This run uses the IHP SG13G2 PDK with a modified .lib file. The gates' delay, capacitance and power values were changed, so the results differ from those of the original IHP SG13G2. The other PDK files (.lef, .gds, wire RC) are unchanged.

===== src/rtl/pc_btb_fetch_pkg.sv =====
// Shared types and helpers for the fetch PC unit and its branch target buffer.
// Two-bit direction counters saturate at SNT and ST.
package pc_pkg;

  typedef enum logic [1:0] {
    SNT = 2'b00,
    WNT = 2'b01,
    WT  = 2'b10,
    ST  = 2'b11
  } ctr_e;

  function automatic int clog2(input int value);
    int r;
    r = 0;
    while ((1 << r) < value) begin
      r = r + 1;
    end
    return r;
  endfunction

  function automatic ctr_e sat_inc(input ctr_e c);
    return (c == ST) ? ST : ctr_e'(c + 2'd1);
  endfunction

  function automatic ctr_e sat_dec(input ctr_e c);
    return (c == SNT) ? SNT : ctr_e'(c - 2'd1);
  endfunction

endpackage


===== src/rtl/pc_btb_fetch_btb_dm.sv =====
// Direct-mapped BTB: combinational lookup on rd_pc, one synchronous training write.
// Zero-cycle read latency; a write is visible to lookups from the next cycle on.
module btb_dm
  import pc_pkg::*;
#(
  parameter int XLEN      = 32,
  parameter int OFS       = 2,
  parameter int BTB_DEPTH = 16
) (
  input  logic            clk,
  input  logic            rst,
  input  logic [XLEN-1:0] rd_pc,
  output logic            rd_taken,
  output logic [XLEN-1:0] rd_target,
  input  logic            wr_vld,
  input  logic [XLEN-1:0] wr_pc,
  input  logic            wr_taken,
  input  logic [XLEN-1:0] wr_target
);

  localparam int IDX   = clog2(BTB_DEPTH);
  localparam int TAG_W = XLEN - OFS - IDX;

  logic [BTB_DEPTH-1:0] r_valid;
  logic [TAG_W-1:0]     r_tag    [BTB_DEPTH];
  logic [XLEN-1:0]      r_target [BTB_DEPTH];
  ctr_e                 r_ctr    [BTB_DEPTH];

  logic [IDX-1:0]   w_rd_idx;
  logic [IDX-1:0]   w_wr_idx;
  logic [TAG_W-1:0] w_rd_tag;
  logic [TAG_W-1:0] w_wr_tag;
  logic             w_rd_hit;
  logic             w_wr_hit;
  logic             w_unused_ofs;

  assign w_rd_idx = rd_pc[OFS+IDX-1:OFS];
  assign w_rd_tag = rd_pc[XLEN-1:OFS+IDX];
  assign w_wr_idx = wr_pc[OFS+IDX-1:OFS];
  assign w_wr_tag = wr_pc[XLEN-1:OFS+IDX];

  // Byte-offset bits never take part in indexing or tagging.
  assign w_unused_ofs = ^{rd_pc[OFS-1:0], wr_pc[OFS-1:0]};

  assign w_rd_hit  = r_valid[w_rd_idx] && (r_tag[w_rd_idx] == w_rd_tag);
  assign w_wr_hit  = r_valid[w_wr_idx] && (r_tag[w_wr_idx] == w_wr_tag);
  assign rd_taken  = w_rd_hit && r_ctr[w_rd_idx][1];
  assign rd_target = rd_taken ? r_target[w_rd_idx] : '0;

  always_ff @(posedge clk or posedge rst) begin
    if (rst) begin
      r_valid <= '0;
      for (int i = 0; i < BTB_DEPTH; i++) begin
        r_tag[i]    <= '0;
        r_target[i] <= '0;
        r_ctr[i]    <= SNT;
      end
    end else if (wr_vld) begin
      if (w_wr_hit) begin
        r_ctr[w_wr_idx] <= wr_taken ? sat_inc(r_ctr[w_wr_idx]) : sat_dec(r_ctr[w_wr_idx]);
        if (wr_taken) begin
          r_target[w_wr_idx] <= wr_target;
        end
      end else if (wr_taken) begin
        // A taken miss evicts whatever aliased here and starts weakly taken.
        r_valid[w_wr_idx]  <= 1'b1;
        r_tag[w_wr_idx]    <= w_wr_tag;
        r_target[w_wr_idx] <= wr_target;
        r_ctr[w_wr_idx]    <= WT;
      end
    end
  end

endmodule


===== src/rtl/pc_btb_fetch.sv =====
// Fetch PC register with next-PC priority redirect > stall > BTB > sequential, plus debug counters.
// PC updates every cycle; stall holds it, redirect always wins and is never back-pressured.
module pc_btb_fetch
  import pc_pkg::*;
#(
  parameter int              XLEN       = 32,
  parameter logic [XLEN-1:0] RESET_VEC  = '0,
  parameter int              INST_BYTES = 4,
  parameter int              BTB_DEPTH  = 16,
  parameter int              CNT_W      = 32
) (
  input  logic             clk,
  input  logic             rst,
  input  logic             stall,
  input  logic             redirect_valid,
  input  logic [XLEN-1:0]  redirect_pc,
  input  logic             update_valid,
  input  logic [XLEN-1:0]  update_pc,
  input  logic             update_taken,
  input  logic [XLEN-1:0]  update_target,
  output logic [XLEN-1:0]  pc,
  output logic             pred_taken,
  output logic [XLEN-1:0]  pred_target,
  output logic [CNT_W-1:0] fetch_count,
  output logic [CNT_W-1:0] redirect_count
);

  localparam int OFS = clog2(INST_BYTES);

  logic [XLEN-1:0]  r_pc;
  logic [CNT_W-1:0] r_fetch_cnt;
  logic [CNT_W-1:0] r_redir_cnt;
  logic [XLEN-1:0]  w_pc_next;
  logic             w_pred_taken;
  logic [XLEN-1:0]  w_pred_target;

  btb_dm #(
    .XLEN      (XLEN),
    .OFS       (OFS),
    .BTB_DEPTH (BTB_DEPTH)
  ) u_btb (
    .clk       (clk),
    .rst       (rst),
    .rd_pc     (r_pc),
    .rd_taken  (w_pred_taken),
    .rd_target (w_pred_target),
    .wr_vld    (update_valid),
    .wr_pc     (update_pc),
    .wr_taken  (update_taken),
    .wr_target (update_target)
  );

  always_comb begin
    w_pc_next = r_pc + XLEN'(INST_BYTES);
    if (redirect_valid) begin
      w_pc_next = redirect_pc;
    end else if (stall) begin
      w_pc_next = r_pc;
    end else if (w_pred_taken) begin
      w_pc_next = w_pred_target;
    end
  end

  always_ff @(posedge clk or posedge rst) begin
    if (rst) begin
      r_pc        <= RESET_VEC;
      r_fetch_cnt <= '0;
      r_redir_cnt <= '0;
    end else begin
      r_pc <= w_pc_next;
      if (redirect_valid) begin
        r_redir_cnt <= r_redir_cnt + CNT_W'(1);
      end else if (!stall) begin
        r_fetch_cnt <= r_fetch_cnt + CNT_W'(1);
      end
    end
  end

  assign pc             = r_pc;
  assign pred_taken     = w_pred_taken;
  assign pred_target    = w_pred_target;
  assign fetch_count    = r_fetch_cnt;
  assign redirect_count = r_redir_cnt;

endmodule


===== config.mk =====
export PLATFORM = ihp-sg13g2
export DESIGN_NAME = pc_btb_fetch
export DESIGN_NICKNAME = d
export VERILOG_FILES = /design/src/rtl/pc_btb_fetch_pkg.sv /design/src/rtl/pc_btb_fetch_btb_dm.sv /design/src/rtl/pc_btb_fetch.sv
export SDC_FILE = /design/constraint.sdc
export NUM_CORES = 2
export LEC_CHECK = 0
export ABC_CLOCK_PERIOD_IN_PS = 49300
export BUFFER_PORTS_ARGS = -buffer_cell sg13g2_buf_2
export CORE_MARGIN = 22
export CORE_UTILIZATION = 65
export DETAILED_ROUTE_END_ITERATION = 8
export GPL_ROUTABILITY_DRIVEN = 0
export LIB_FILES = /design/modified/sg13g2_stdcell_typ_1p20V_25C.lib
export PLACE_DENSITY = 0.91
export SYNTH_ARGS = -nofsm -noshare
export SYNTH_HDL_FRONTEND = slang
export SYNTH_HIERARCHICAL = 1
export SYNTH_SLANG_ARGS = --single-unit

===== constraint.sdc =====
create_clock -name clk -period 49.3 [get_ports clk]
set_input_delay 2.465 -clock clk [delete_from_list [all_inputs] [get_ports clk]]
set_output_delay 2.465 -clock clk [all_outputs]
set_load 0.02 [all_outputs]

===== ihp-sg13g2_excerpts/config.mk =====
# Excerpt of ihp-sg13g2/config.mk
# The design's config.mk overrides what is set with ?=.
export DONT_USE_CELLS += \
sg13g2_lgcp_1 \
sg13g2_sighold \
sg13g2_slgcp_1 \
sg13g2_dfrbp_2
export IO_PLACER_V ?= Metal2
export IO_PLACER_H ?= Metal3
export CORE_MARGIN ?= 17.5
export PLACE_DENSITY ?= 0.65
export MIN_ROUTING_LAYER    ?= Metal2
export MAX_ROUTING_LAYER    ?= Metal5

===== ihp-sg13g2_excerpts/tech.lef =====
# Excerpt of ihp-sg13g2/lef/sg13g2_tech.lef
LAYER Metal2
  TYPE ROUTING ;
  DIRECTION VERTICAL ;
  PITCH 0.48 ;
  WIDTH 0.20 ;
END Metal2
LAYER Metal3
  TYPE ROUTING ;
  DIRECTION HORIZONTAL ;
  PITCH 0.42 ;
  WIDTH 0.20 ;
END Metal3
LAYER Metal4
  TYPE ROUTING ;
  DIRECTION VERTICAL ;
  PITCH 0.48 ;
  WIDTH 0.20 ;
END Metal4
LAYER Metal5
  TYPE ROUTING ;
  DIRECTION HORIZONTAL ;
  PITCH 0.42 ;
  WIDTH 0.20 ;
END Metal5
# Excerpt of ihp-sg13g2/lef/sg13g2_stdcell.lef
SITE CoreSite
  CLASS CORE ;
  SIZE 0.48 BY 3.78 ;
END CoreSite

===== ihp-sg13g2_excerpts/setRC.tcl =====
# Excerpt of ihp-sg13g2/setRC.tcl
# Resistance in kohm and capacitance in pF, per um of wire. Final timing uses extracted values instead.
set_layer_rc -layer Metal2 -resistance 2.53519E-03 -capacitance 1.69121E-04
set_layer_rc -layer Metal3 -resistance 1.54329E-03 -capacitance 1.82832E-04
set_layer_rc -layer Metal4 -resistance 6.31424E-04 -capacitance 1.66454E-04
set_layer_rc -layer Metal5 -resistance 6.84051E-04 -capacitance 8.57431E-05
set_wire_rc -signal -resistance 2.07259E-03 -capacitance 1.73072E-04
set_wire_rc -clock -resistance 2.48603E-03 -capacitance 1.44812E-04

===== ihp-sg13g2_excerpts/modified/cells.lib =====
/* modified .lib (not the original values) */
/* Excerpt of the modified library that the flow read. Cells: for some kinds of gate, the type with
   the most instances after synthesis. Some cells of the worst setup path after synthesis are
   included. Delay tables are given for some arcs of that path, cut to the rows and columns near its
   slews and loads. Where several tables fit an arc's edges, the slowest sets its delay; tables that
   set no delay on this path are left out. Further tables are examples, with their first few index
   points only. Everything else is left out. */
/* /design/modified/sg13g2_stdcell_typ_1p20V_25C.lib (modified) */
library (sg13g2_stdcell_typ_1p20V_25C) {
  delay_model : table_lookup;
  capacitive_load_unit (1,pf);
  leakage_power_unit : "1pW";
  time_unit : "1ns";
  voltage_unit : "1V";
  input_threshold_pct_fall : 50;
  input_threshold_pct_rise : 50;
  nom_voltage : 1.2;
  output_threshold_pct_fall : 50;
  output_threshold_pct_rise : 50;
  slew_lower_threshold_pct_fall : 20;
  slew_lower_threshold_pct_rise : 20;
  slew_upper_threshold_pct_fall : 80;
  slew_upper_threshold_pct_rise : 80;
  power_lut_template (POWER_7x7ds1) {
    variable_1 : input_transition_time;
    variable_2 : total_output_net_capacitance;
  }
  lu_table_template (TIMING_DELAY_7x7ds1) {
    variable_1 : input_net_transition;
    variable_2 : total_output_net_capacitance;
  }
  power_lut_template (passive_POWER_7x1ds1) {
    variable_1 : input_transition_time;
  }
  cell (sg13g2_a21oi_1) {
    area : 9.072;
    cell_leakage_power : 203.769;
    pin (Y) {
      direction : "output";
      function : "!((A1*A2)+B1)";
      timing () {
        related_pin : "A1";
        timing_sense : negative_unate;
        timing_type : combinational;
        cell_rise (TIMING_DELAY_7x7ds1) {
          index_1 ("0.0186, 0.0966, 0.174");
          index_2 ("0.001, 0.0234, 0.039");
          values ( \
            "0.0258006, 0.0982867, 0.147805", \
            "0.0399563, 0.116139, 0.16589", \
            "0.0477051, 0.131149, 0.181533" \
          );
        }
      }
    }
    pin (A1) {
      direction : "input";
      capacitance : 0.00458116;
      rise_capacitance : 0.0045386;
      fall_capacitance : 0.00462372;
    }
    pin (A2) {
      direction : "input";
      capacitance : 0.00463522;
      rise_capacitance : 0.00470565;
      fall_capacitance : 0.0045648;
    }
    pin (B1) {
      direction : "input";
      capacitance : 0.004375;
      rise_capacitance : 0.00448218;
      fall_capacitance : 0.00426784;
    }
  }
  cell (sg13g2_and2_1) {
    area : 9.072;
    cell_leakage_power : 192.654;
    pin (X) {
      direction : "output";
      function : "(A*B)";
      timing () {
        related_pin : "A";
        timing_sense : positive_unate;
        timing_type : combinational;
        cell_rise (TIMING_DELAY_7x7ds1) {
          index_1 ("0.0186, 0.0966, 0.174");
          index_2 ("0.001, 0.0234, 0.039");
          values ( \
            "0.0603307, 0.122925, 0.162694", \
            "0.0896234, 0.153103, 0.192804", \
            "0.108846, 0.173077, 0.212984" \
          );
        }
      }
    }
    pin (A) {
      direction : "input";
      capacitance : 0.00315277;
      rise_capacitance : 0.00315502;
      fall_capacitance : 0.00315052;
    }
    pin (B) {
      direction : "input";
      capacitance : 0.00314479;
      rise_capacitance : 0.00321098;
      fall_capacitance : 0.0030786;
    }
  }
  cell (sg13g2_buf_1) {
    area : 7.2576;
    cell_leakage_power : 261.451;
    pin (X) {
      direction : "output";
      function : "A";
      timing () {
        related_pin : "A";
        timing_sense : positive_unate;
        timing_type : combinational;
        cell_fall (TIMING_DELAY_7x7ds1) {
          index_1 ("0.0186, 0.0966");
          index_2 ("0.001, 0.0234");
          values ( \
            "0.0363618, 0.0744448", \
            "0.0589821, 0.0980738" \
          );
        }
      }
      internal_power () {
        related_pin : "A";
        rise_power (POWER_7x7ds1) {
          index_1 ("0.0186, 0.0966");
          index_2 ("0.001, 0.0234, 0.039");
          values ( \
            "0.00560013, 0.00600193, 0.00599161", \
            "0.00533419, 0.00566353, 0.00573879" \
          );
        }
      }
    }
    pin (A) {
      direction : "input";
      capacitance : 0.0027387;
      rise_capacitance : 0.0027742;
      fall_capacitance : 0.0027032;
    }
  }
  cell (sg13g2_dfrbpq_1) {
    area : 48.9888;
    cell_leakage_power : 1066.98;
    pin (Q) {
      direction : "output";
      function : "IQ";
      timing () {
        related_pin : "CLK";
        timing_sense : non_unate;
        timing_type : rising_edge;
        cell_rise (TIMING_DELAY_7x7ds1) {
          index_1 ("0.0186, 0.0966");
          index_2 ("0.0234, 0.039, 0.0648");
          values ( \
            "0.212694, 0.254277, 0.323272", \
            "0.249314, 0.291009, 0.35966" \
          );
        }
      }
    }
    pin (CLK) {
      direction : "input";
      capacitance : 0.00376676;
      rise_capacitance : 0.00403832;
      fall_capacitance : 0.00344995;
      internal_power () {
        rise_power (passive_POWER_7x1ds1) {
          index_1 ("0.0186, 0.0966, 0.174");
          values ( \
            "0.0117096, 0.0113001, 0.0113281" \
          );
        }
      }
    }
    pin (D) {
      direction : "input";
      capacitance : 0.00193068;
      rise_capacitance : 0.00191696;
      fall_capacitance : 0.00194442;
    }
    pin (RESET_B) {
      direction : "input";
      capacitance : 0.00691786;
      rise_capacitance : 0.00693136;
      fall_capacitance : 0.0069066;
    }
    ff (IQ,IQN) {
      clear : "RESET_B'";
      clocked_on : "CLK";
      next_state : "D";
    }
  }
  cell (sg13g2_inv_1) {
    area : 5.4432;
    cell_leakage_power : 110.886;
    pin (Y) {
      direction : "output";
      function : "!(A)";
      timing () {
        related_pin : "A";
        timing_sense : negative_unate;
        timing_type : combinational;
        cell_rise (TIMING_DELAY_7x7ds1) {
          index_1 ("0.0186, 0.0966");
          index_2 ("0.001, 0.0234, 0.039");
          values ( \
            "0.0135727, 0.056032, 0.0845704", \
            "0.02629, 0.0840701, 0.113746" \
          );
        }
      }
    }
    pin (A) {
      direction : "input";
      capacitance : 0.00295347;
      rise_capacitance : 0.00300678;
      fall_capacitance : 0.00290018;
    }
  }
  cell (sg13g2_mux2_1) {
    area : 18.144;
    cell_leakage_power : 384.289;
    pin (X) {
      direction : "output";
      function : "(!S*A0)+(S*A1)";
      internal_power () {
        related_pin : "S";
        rise_power (POWER_7x7ds1) {
          index_1 ("0.0186, 0.0966");
          index_2 ("0.001, 0.0234");
          values ( \
            "0.00798756, 0.00832249", \
            "0.00790718, 0.00822512" \
          );
        }
      }
    }
    pin (A0) {
      direction : "input";
      capacitance : 0.00328105;
      rise_capacitance : 0.00333115;
      fall_capacitance : 0.00323093;
    }
    pin (A1) {
      direction : "input";
      capacitance : 0.00340384;
      rise_capacitance : 0.00345374;
      fall_capacitance : 0.00335394;
    }
    pin (S) {
      direction : "input";
      capacitance : 0.00595937;
      rise_capacitance : 0.00601398;
      fall_capacitance : 0.00590476;
    }
  }
  cell (sg13g2_mux4_1) {
    area : 38.1024;
    pin (X) {
      direction : "output";
      function : "(A0*(!S0*!S1))+(A1*(S0*!S1))+(A2*(!S0*S1))+(A3*(S0*S1))";
      timing () {
        related_pin : "A0";
        timing_sense : positive_unate;
        timing_type : combinational;
        cell_fall (TIMING_DELAY_7x7ds1) {
          index_1 ("0.0186, 0.0966, 0.174");
          index_2 ("0.001, 0.0234");
          values ( \
            "0.1489, 0.222452", \
            "0.178558, 0.25247", \
            "0.201672, 0.276132" \
          );
        }
      }
    }
    pin (A0) {
      direction : "input";
      capacitance : 0.00328323;
      rise_capacitance : 0.00333454;
      fall_capacitance : 0.00323193;
    }
    pin (A1) {
      direction : "input";
      capacitance : 0.00325649;
      rise_capacitance : 0.00330465;
      fall_capacitance : 0.00320835;
    }
    pin (A2) {
      direction : "input";
      capacitance : 0.00328164;
      rise_capacitance : 0.0033309;
      fall_capacitance : 0.00323237;
    }
    pin (A3) {
      direction : "input";
      capacitance : 0.00335452;
      rise_capacitance : 0.0034024;
      fall_capacitance : 0.00330662;
    }
    pin (S0) {
      direction : "input";
      capacitance : 0.00973356;
      rise_capacitance : 0.0116002;
      fall_capacitance : 0.00786694;
    }
    pin (S1) {
      direction : "input";
      capacitance : 0.0059213;
      rise_capacitance : 0.00598649;
      fall_capacitance : 0.0058561;
    }
  }
  cell (sg13g2_nand2_1) {
    area : 7.2576;
    cell_leakage_power : 110.494;
    pin (Y) {
      direction : "output";
      function : "!(A*B)";
    }
    pin (A) {
      direction : "input";
      capacitance : 0.00378057;
      rise_capacitance : 0.00383521;
      fall_capacitance : 0.00372593;
    }
    pin (B) {
      direction : "input";
      capacitance : 0.00390134;
      rise_capacitance : 0.0040558;
      fall_capacitance : 0.00374686;
    }
  }
  cell (sg13g2_nand4_1) {
    area : 10.8864;
    pin (Y) {
      direction : "output";
      function : "!(A*B*C*D)";
      timing () {
        related_pin : "B";
        timing_sense : negative_unate;
        timing_type : combinational;
        cell_fall (TIMING_DELAY_7x7ds1) {
          index_1 ("0.0186, 0.0966");
          index_2 ("0.001, 0.0234");
          values ( \
            "0.0569786, 0.199358", \
            "0.0776836, 0.22498" \
          );
        }
      }
    }
    pin (A) {
      direction : "input";
      capacitance : 0.00376105;
      rise_capacitance : 0.00380224;
      fall_capacitance : 0.00371985;
    }
    pin (B) {
      direction : "input";
      capacitance : 0.00394355;
      rise_capacitance : 0.00407014;
      fall_capacitance : 0.00381693;
    }
    pin (C) {
      direction : "input";
      capacitance : 0.00396808;
      rise_capacitance : 0.00411133;
      fall_capacitance : 0.00382483;
    }
    pin (D) {
      direction : "input";
      capacitance : 0.00392914;
      rise_capacitance : 0.00408886;
      fall_capacitance : 0.00376942;
    }
  }
  cell (sg13g2_nor2_1) {
    area : 7.2576;
    cell_leakage_power : 109.459;
    pin (Y) {
      direction : "output";
      function : "!(A+B)";
    }
    pin (A) {
      direction : "input";
      capacitance : 0.00367922;
      rise_capacitance : 0.00364474;
      fall_capacitance : 0.00371371;
    }
    pin (B) {
      direction : "input";
      capacitance : 0.00353206;
      rise_capacitance : 0.00362125;
      fall_capacitance : 0.00344286;
    }
  }
  cell (sg13g2_nor4_1) {
    area : 10.8864;
    pin (Y) {
      direction : "output";
      function : "!(A+B+C+D)";
      timing () {
        related_pin : "A";
        timing_sense : negative_unate;
        timing_type : combinational;
        cell_rise (TIMING_DELAY_7x7ds1) {
          index_1 ("0.0186, 0.0966, 0.174");
          index_2 ("0.001, 0.0234, 0.039");
          values ( \
            "0.0729981, 0.241039, 0.356561", \
            "0.0889314, 0.257464, 0.373278", \
            "0.0995476, 0.269629, 0.385672" \
          );
        }
      }
    }
    pin (A) {
      direction : "input";
      capacitance : 0.00361397;
      rise_capacitance : 0.0035724;
      fall_capacitance : 0.00365552;
    }
    pin (B) {
      direction : "input";
      capacitance : 0.00363363;
      rise_capacitance : 0.00362258;
      fall_capacitance : 0.00364467;
    }
    pin (C) {
      direction : "input";
      capacitance : 0.00359652;
      rise_capacitance : 0.00361327;
      fall_capacitance : 0.00357976;
    }
    pin (D) {
      direction : "input";
      capacitance : 0.00342743;
      rise_capacitance : 0.0035386;
      fall_capacitance : 0.00331628;
    }
  }
  cell (sg13g2_o21ai_1) {
    area : 9.072;
    cell_leakage_power : 201.358;
    pin (Y) {
      direction : "output";
      function : "!((A1+A2)*B1)";
      timing () {
        related_pin : "A1";
        timing_sense : negative_unate;
        timing_type : combinational;
        cell_rise (TIMING_DELAY_7x7ds1) {
          index_1 ("0.0186, 0.0966, 0.174");
          index_2 ("0.001, 0.0234");
          values ( \
            "0.0474575, 0.158775", \
            "0.0676973, 0.181783", \
            "0.0808576, 0.201473" \
          );
        }
      }
    }
    pin (A1) {
      direction : "input";
      capacitance : 0.00485503;
      rise_capacitance : 0.00498842;
      fall_capacitance : 0.00472164;
    }
    pin (A2) {
      direction : "input";
      capacitance : 0.00481046;
      rise_capacitance : 0.00507966;
      fall_capacitance : 0.00454127;
    }
    pin (B1) {
      direction : "input";
      capacitance : 0.00462187;
      rise_capacitance : 0.00475145;
      fall_capacitance : 0.00449228;
    }
  }
  cell (sg13g2_or2_1) {
    area : 9.072;
    cell_leakage_power : 225.194;
    pin (X) {
      direction : "output";
      function : "(A+B)";
      timing () {
        related_pin : "A";
        timing_sense : positive_unate;
        timing_type : combinational;
        cell_rise (TIMING_DELAY_7x7ds1) {
          index_1 ("0.0186, 0.0966, 0.174");
          index_2 ("0.001, 0.0234");
          values ( \
            "0.0332564, 0.0721812", \
            "0.0551829, 0.0944165", \
            "0.0693232, 0.10907" \
          );
        }
      }
    }
    pin (A) {
      direction : "input";
      capacitance : 0.00271563;
      rise_capacitance : 0.00270523;
      fall_capacitance : 0.00272601;
    }
    pin (B) {
      direction : "input";
      capacitance : 0.00252683;
      rise_capacitance : 0.00258386;
      fall_capacitance : 0.0024698;
    }
  }
  cell (sg13g2_xnor2_1) {
    area : 14.5152;
    cell_leakage_power : 447.964;
    pin (Y) {
      direction : "output";
      function : "!(A^B)";
    }
    pin (A) {
      direction : "input";
      capacitance : 0.00674615;
      rise_capacitance : 0.00678598;
      fall_capacitance : 0.00670632;
    }
    pin (B) {
      direction : "input";
      capacitance : 0.00610597;
      rise_capacitance : 0.00613153;
      fall_capacitance : 0.00608041;
    }
  }
  cell (sg13g2_xor2_1) {
    area : 14.5152;
    pin (X) {
      direction : "output";
      function : "(A^B)";
      timing () {
        related_pin : "B";
        timing_sense : positive_unate;
        timing_type : combinational;
        when : "!A";
        cell_fall (TIMING_DELAY_7x7ds1) {
          index_1 ("0.0186, 0.0966");
          index_2 ("0.001, 0.0234, 0.039");
          values ( \
            "0.0761066, 0.133363, 0.166443", \
            "0.105447, 0.164062, 0.197424" \
          );
        }
      }
    }
    pin (A) {
      direction : "input";
      capacitance : 0.00689432;
      rise_capacitance : 0.00697638;
      fall_capacitance : 0.00681226;
    }
    pin (B) {
      direction : "input";
      capacitance : 0.00616273;
      rise_capacitance : 0.00626012;
      fall_capacitance : 0.00606534;
    }
  }
}

# results with the modified .lib
# Cells and area after synthesis, for the excerpt's cell types
# synth_cell_usage
cell_type	n	total_area_um2
dfrbpq_1	1072	52516.0
mux2_1	1015	18416.2
mux4_1	370	14097.9
buf_1	242	1756.3
o21ai_1	109	988.8
nor2_1	101	733.0
nand2_1	93	675.0
xnor2_1	83	1204.8
inv_1	69	375.6
a21oi_1	57	517.1
nand4_1	43	468.1
xor2_1	33	479.0
and2_1	27	244.9
nor4_1	17	185.1
or2_1	8	72.6
types not in the excerpt (22)	548	7776.6
total	3887	100507.0

# Slew, load and delay along the worst setup path after synthesis
# OpenSTA, ideal clock, no wires.
# synth_launch
path_kind	reg-to-output
launch_clock_arrival_ns	0.0000
# synth_arcs
cell_type	arc	edges	input_slew_ns	fanout	output_load_pF	arc_delay_ns	out_arrival_ns
dfrbpq_1	CLK to Q	rise to rise	0.0000	5	0.0349	0.2347	0.2347
buf_4	A to X	rise to rise	0.1433	9	0.0542	0.1210	0.3557
buf_2	A to X	rise to rise	0.0505	10	0.1076	0.1566	0.5123
buf_2	A to X	rise to rise	0.1566	10	0.1028	0.1815	0.6938
mux4_1	S0 to X	rise to fall	0.1502	1	0.0032	0.2418	0.9355
mux4_1	A0 to X	fall to fall	0.0377	1	0.0061	0.1728	1.1083
xor2_1	B to X	fall to fall	0.0446	1	0.0037	0.0927	1.2010
nor4_1	A to Y	fall to rise	0.0548	1	0.0041	0.1035	1.3045
nand4_1	B to Y	rise to fall	0.0842	1	0.0027	0.0855	1.3900
buf_1	A to X	fall to fall	0.0620	6	0.0197	0.0812	1.4712
buf_2	A to X	fall to fall	0.0479	10	0.0345	0.0828	1.5540
nor2b_1	A to Y	fall to rise	0.0446	2	0.0247	0.1180	1.6721
# synth_path_end
arrival_time_ns	1.6721
required_time_ns	46.8350
slack_ns	45.1629

# results with the modified .lib
==> key figures <==
Yosys
  – Mean Syn Cell Area: 25.9 sq um
  – Leading area contributor after synthesis: dfrbpq_1
  – Post-synthesis cell area: 101000 sq um
  – Top_reg_cell synth: dfrbpq_1
  – FF+latch count, synth: approximately 1.1k
  – Xor and xnor area share after synthesis: 0.0168
  – Post-synthesis compound-gate area fraction: 0.0252
  – Syn Inst Count: 3887
  – Mux cell area share after synthesis: 0.324
  – Simple-gate area share of the yosys netlist: 0.0525
  – Main combinational cell family by area after synthesis: multiplexers
  – YS warnings: 4
  – Post-synthesis sequential area ratio: 0.523
  – Top cell type's share of synthesized area: 0.523
  – Mapped Nets: 3989
  – Netlist cell types: 37
  – Area contributors post-synth: dfrbpq_1, mux2_1, mux4_1, buf_16, buf_1

Floorplan
  – Core Footprint: ~150000 sq um
  – # rows: 103
  – Die W: 437 um
  – IO Count: 231
  – Die Ht: 437 um
  – Tap Count: 0
  – Die ar.: roughly 190000 sq um
  – Starting density of the core: 0.657

Finish
  – Most common cell after layout, fill and taps aside: dfrbpq_1
  – # nets final: approximately 4.6k
  – Number of diodes: 0
  – Share of cells above drive strength 1: 0.0973
  – Area growth, synth to finish: 9.58%
  – Layout filler cell count: 5183
  – Commonest cells after routing, fill and taps aside: dfrbpq_1, mux2_1, buf_1, mux4_1, buf_2

Worst setup path
  – Crit path DAT: 3.75 ns
  – Worst reg2reg path depth: 19
  – Critical path data required time: 46.83 ns
  – Startpoint Class: flip-flop
  – FF-to-FF setup slack: 45.12 ns
  – Critical path class: reg -> out
  – Reg2reg end: pc[29]
  – RR Startpoint: pc[2]
  – Crit path max fanout: 8
  – Critical path endpoint category: primary output

Worst hold path
  – Hold Startpoint: u_btb/r_ctr[0]
  – Worst Hold Class: reg -> reg
  – WHS Path Cells: 2
  – Hold Path Sink: u_btb/r_ctr[0]

Timing
  – Fin crit period: 6.21 ns
  – Fmax achieved: 0.161 GHz
  – Final Skew: 0.0124 ns
  – Final Hold Viols: 0
  – Worst setup margin: between 40 and 50 ns
  – Unrepaired setup endpoints after global routing: no
  – Least-Margin Pin Slew: 0.554 ns
  – Setup violation total in the final timing report: 0
  – Setup TNS: 0 ns
  – Max Slew Vio Count: 0
  – Max-fanout violation count: 1
  – Final Cycle Share: 0.126
  – Slew margin rel.: 0.779

Power and ir drop
  – Leak pwr: between 5 and 6 uW
  – Pwr per Cell Area: roughly 25 nW/um^2
  – VDD IR max: 0.000369 V

Global routing
  – Initial antenna violation count: 1
  – Gr usage total: 0.160
  – Grt ovf: 0
  – First-pass GRT wire length: ~350000 um
  – Largest net degree at the start of global routing: 17
  – Number of global-route vias before repair: 38.7k

Run
  – Maxcap violations: 0

Outcome
  – Failing checks: fanout limit
  – Status: finished with violations

Place
  – Dpl ws: 43.41 ns
  – Hpwl dp: between 150000 and 200000 um
  – Input/output buffers: 228

Route
  – First DRT Iteration DRCs: 3462
  – Routed len/inst: between 50 and 60 um
  – Vias: about 39k
  – Pre-antenna DRT Iters: 5
  – Remaining antenna violation count: 0
  – Via density: between 8 and 9
  – Total length of routed wires: 242000 um
  – Post-route DRC: 0

CTS
  – CTS max path bufs: 4
  – CTS resizes: 0
  – CTS sink count: 1072
  – Clock Latency Late Sink: 0.29 ns
  – Hold buffers post-CTS: 0
  – Inserted Clock Buffers: 183
  – TritonCTS clock tree: built
  – CTS Root Cell: buf_16
  – Reg clk slew, reported paths: around 0.02 ns
  – Setup bufs post-CTS: 0
  – H-tree Lvls: 5
-- worst max-delay path: stages, from the launching register on --
cell and delay (ns):
dfrbpq_1 0.32, buf_1 0.26, buf_1 0.26, buf_1 0.22, buf_1 0.26, buf_1 0.28, mux4_1 0.29, mux4_1 0.24
xor2_1 0.12, nor4_1 0.11, nand4_1 0.45, buf_1 0.23, buf_1 0.15, nor2b_1 0.15, buf_2 0.10
-- routing by layer --
| layer | vias up | track usage | routed length, um |
|---|---|---|---|
| Metal1 | 16900 | - | - |
| Metal2 | 19500 | 0.378 | 112000 |
| Metal3 | 2683 | 0.249 | 106000 |
| Metal4 | 109 | 0.0265 | 23000 |
| Metal5 | - | 0.000302 | 875 |
-- sequential cells by signal (all words and copies together), names as in the netlist --
register,flops
u_btb/r_tag,416
fetch_count,32
u_btb/r_valid,16
u_btb/r_target,512
redirect_count,32
pc,32
u_btb/r_ctr,32
-- report_power, final --
part           internal, uW  switching [uW]
logic                   172             164
clock network           549             335
registers              1470            92.4
-- layout make-up --
class,count,area [sq um],area share
clock buffers,189,8570,0.0778
inverters,69,376,0.00341
multi-input cells,2332,42000,0.381
flip-flops and latches,1072,52500,0.477
repair buffers,861,6660,0.0605
-- stage by stage --
step	area, sq um	utilization	hold slack (ns)	total power (uW)	cells
2_1_floorplan	101000	-	0.242	1840	3887
3_3_place_gp	102000	0.664	0.257	1850	4334
3_5_place_dp	102000	0.664	0.260	1870	4334
4_1_cts	110000	0.720	0.267	2760	4523
5_1_grt	110000	0.720	0.280	2830	4523
6_report	110000	0.720	0.270	2780	4523
-- cells in the mapped netlist (14+ instances only) --
library cell	n
a21o_1	14
a21oi_1	57
a221oi_1	25
a22oi_1	45
and2_1	27
buf_1	242
buf_16	42
buf_2	55
buf_4	36
buf_8	39
dfrbpq_1	1072
inv_1	69
mux2_1	1015
mux4_1	370
nand2_1	93
nand2b_1	76
nand3_1	88
nand4_1	43
nor2_1	101
nor2b_1	52
nor3_1	23
nor4_1	17
o21ai_1	109
xnor2_1	83
xor2_1	33
-- how the worst max path moves through the flow --
stage                 endpoint  slack (ns)  startpoint  cells past startpoint
2_1_floorplan   u_btb/r_ctr[0]       32.06         rst                      1
3_3_place_gp   pred_target[19]       43.43       pc[2]                     14
3_5_place_dp   pred_target[19]       43.41       pc[2]                     14
4_1_cts        pred_target[19]       43.00       pc[2]                     14
5_1_grt        pred_target[19]       42.84       pc[4]                     16
6_report       pred_target[19]       43.09       pc[2]                     14
-- kinds of logic (layout without fill, tap and decap cells) --
family,Yosys count,after routing
XOR/XNOR,116,116
multiplexers,1385,1385
AND/OR/NAND/NOR,581,581
buffers and inverters,483,1119
AO/OA/AOI/OAI,250,250
flip-flops,1072,1072
Note: power is estimated with default switching activity, not from simulation.
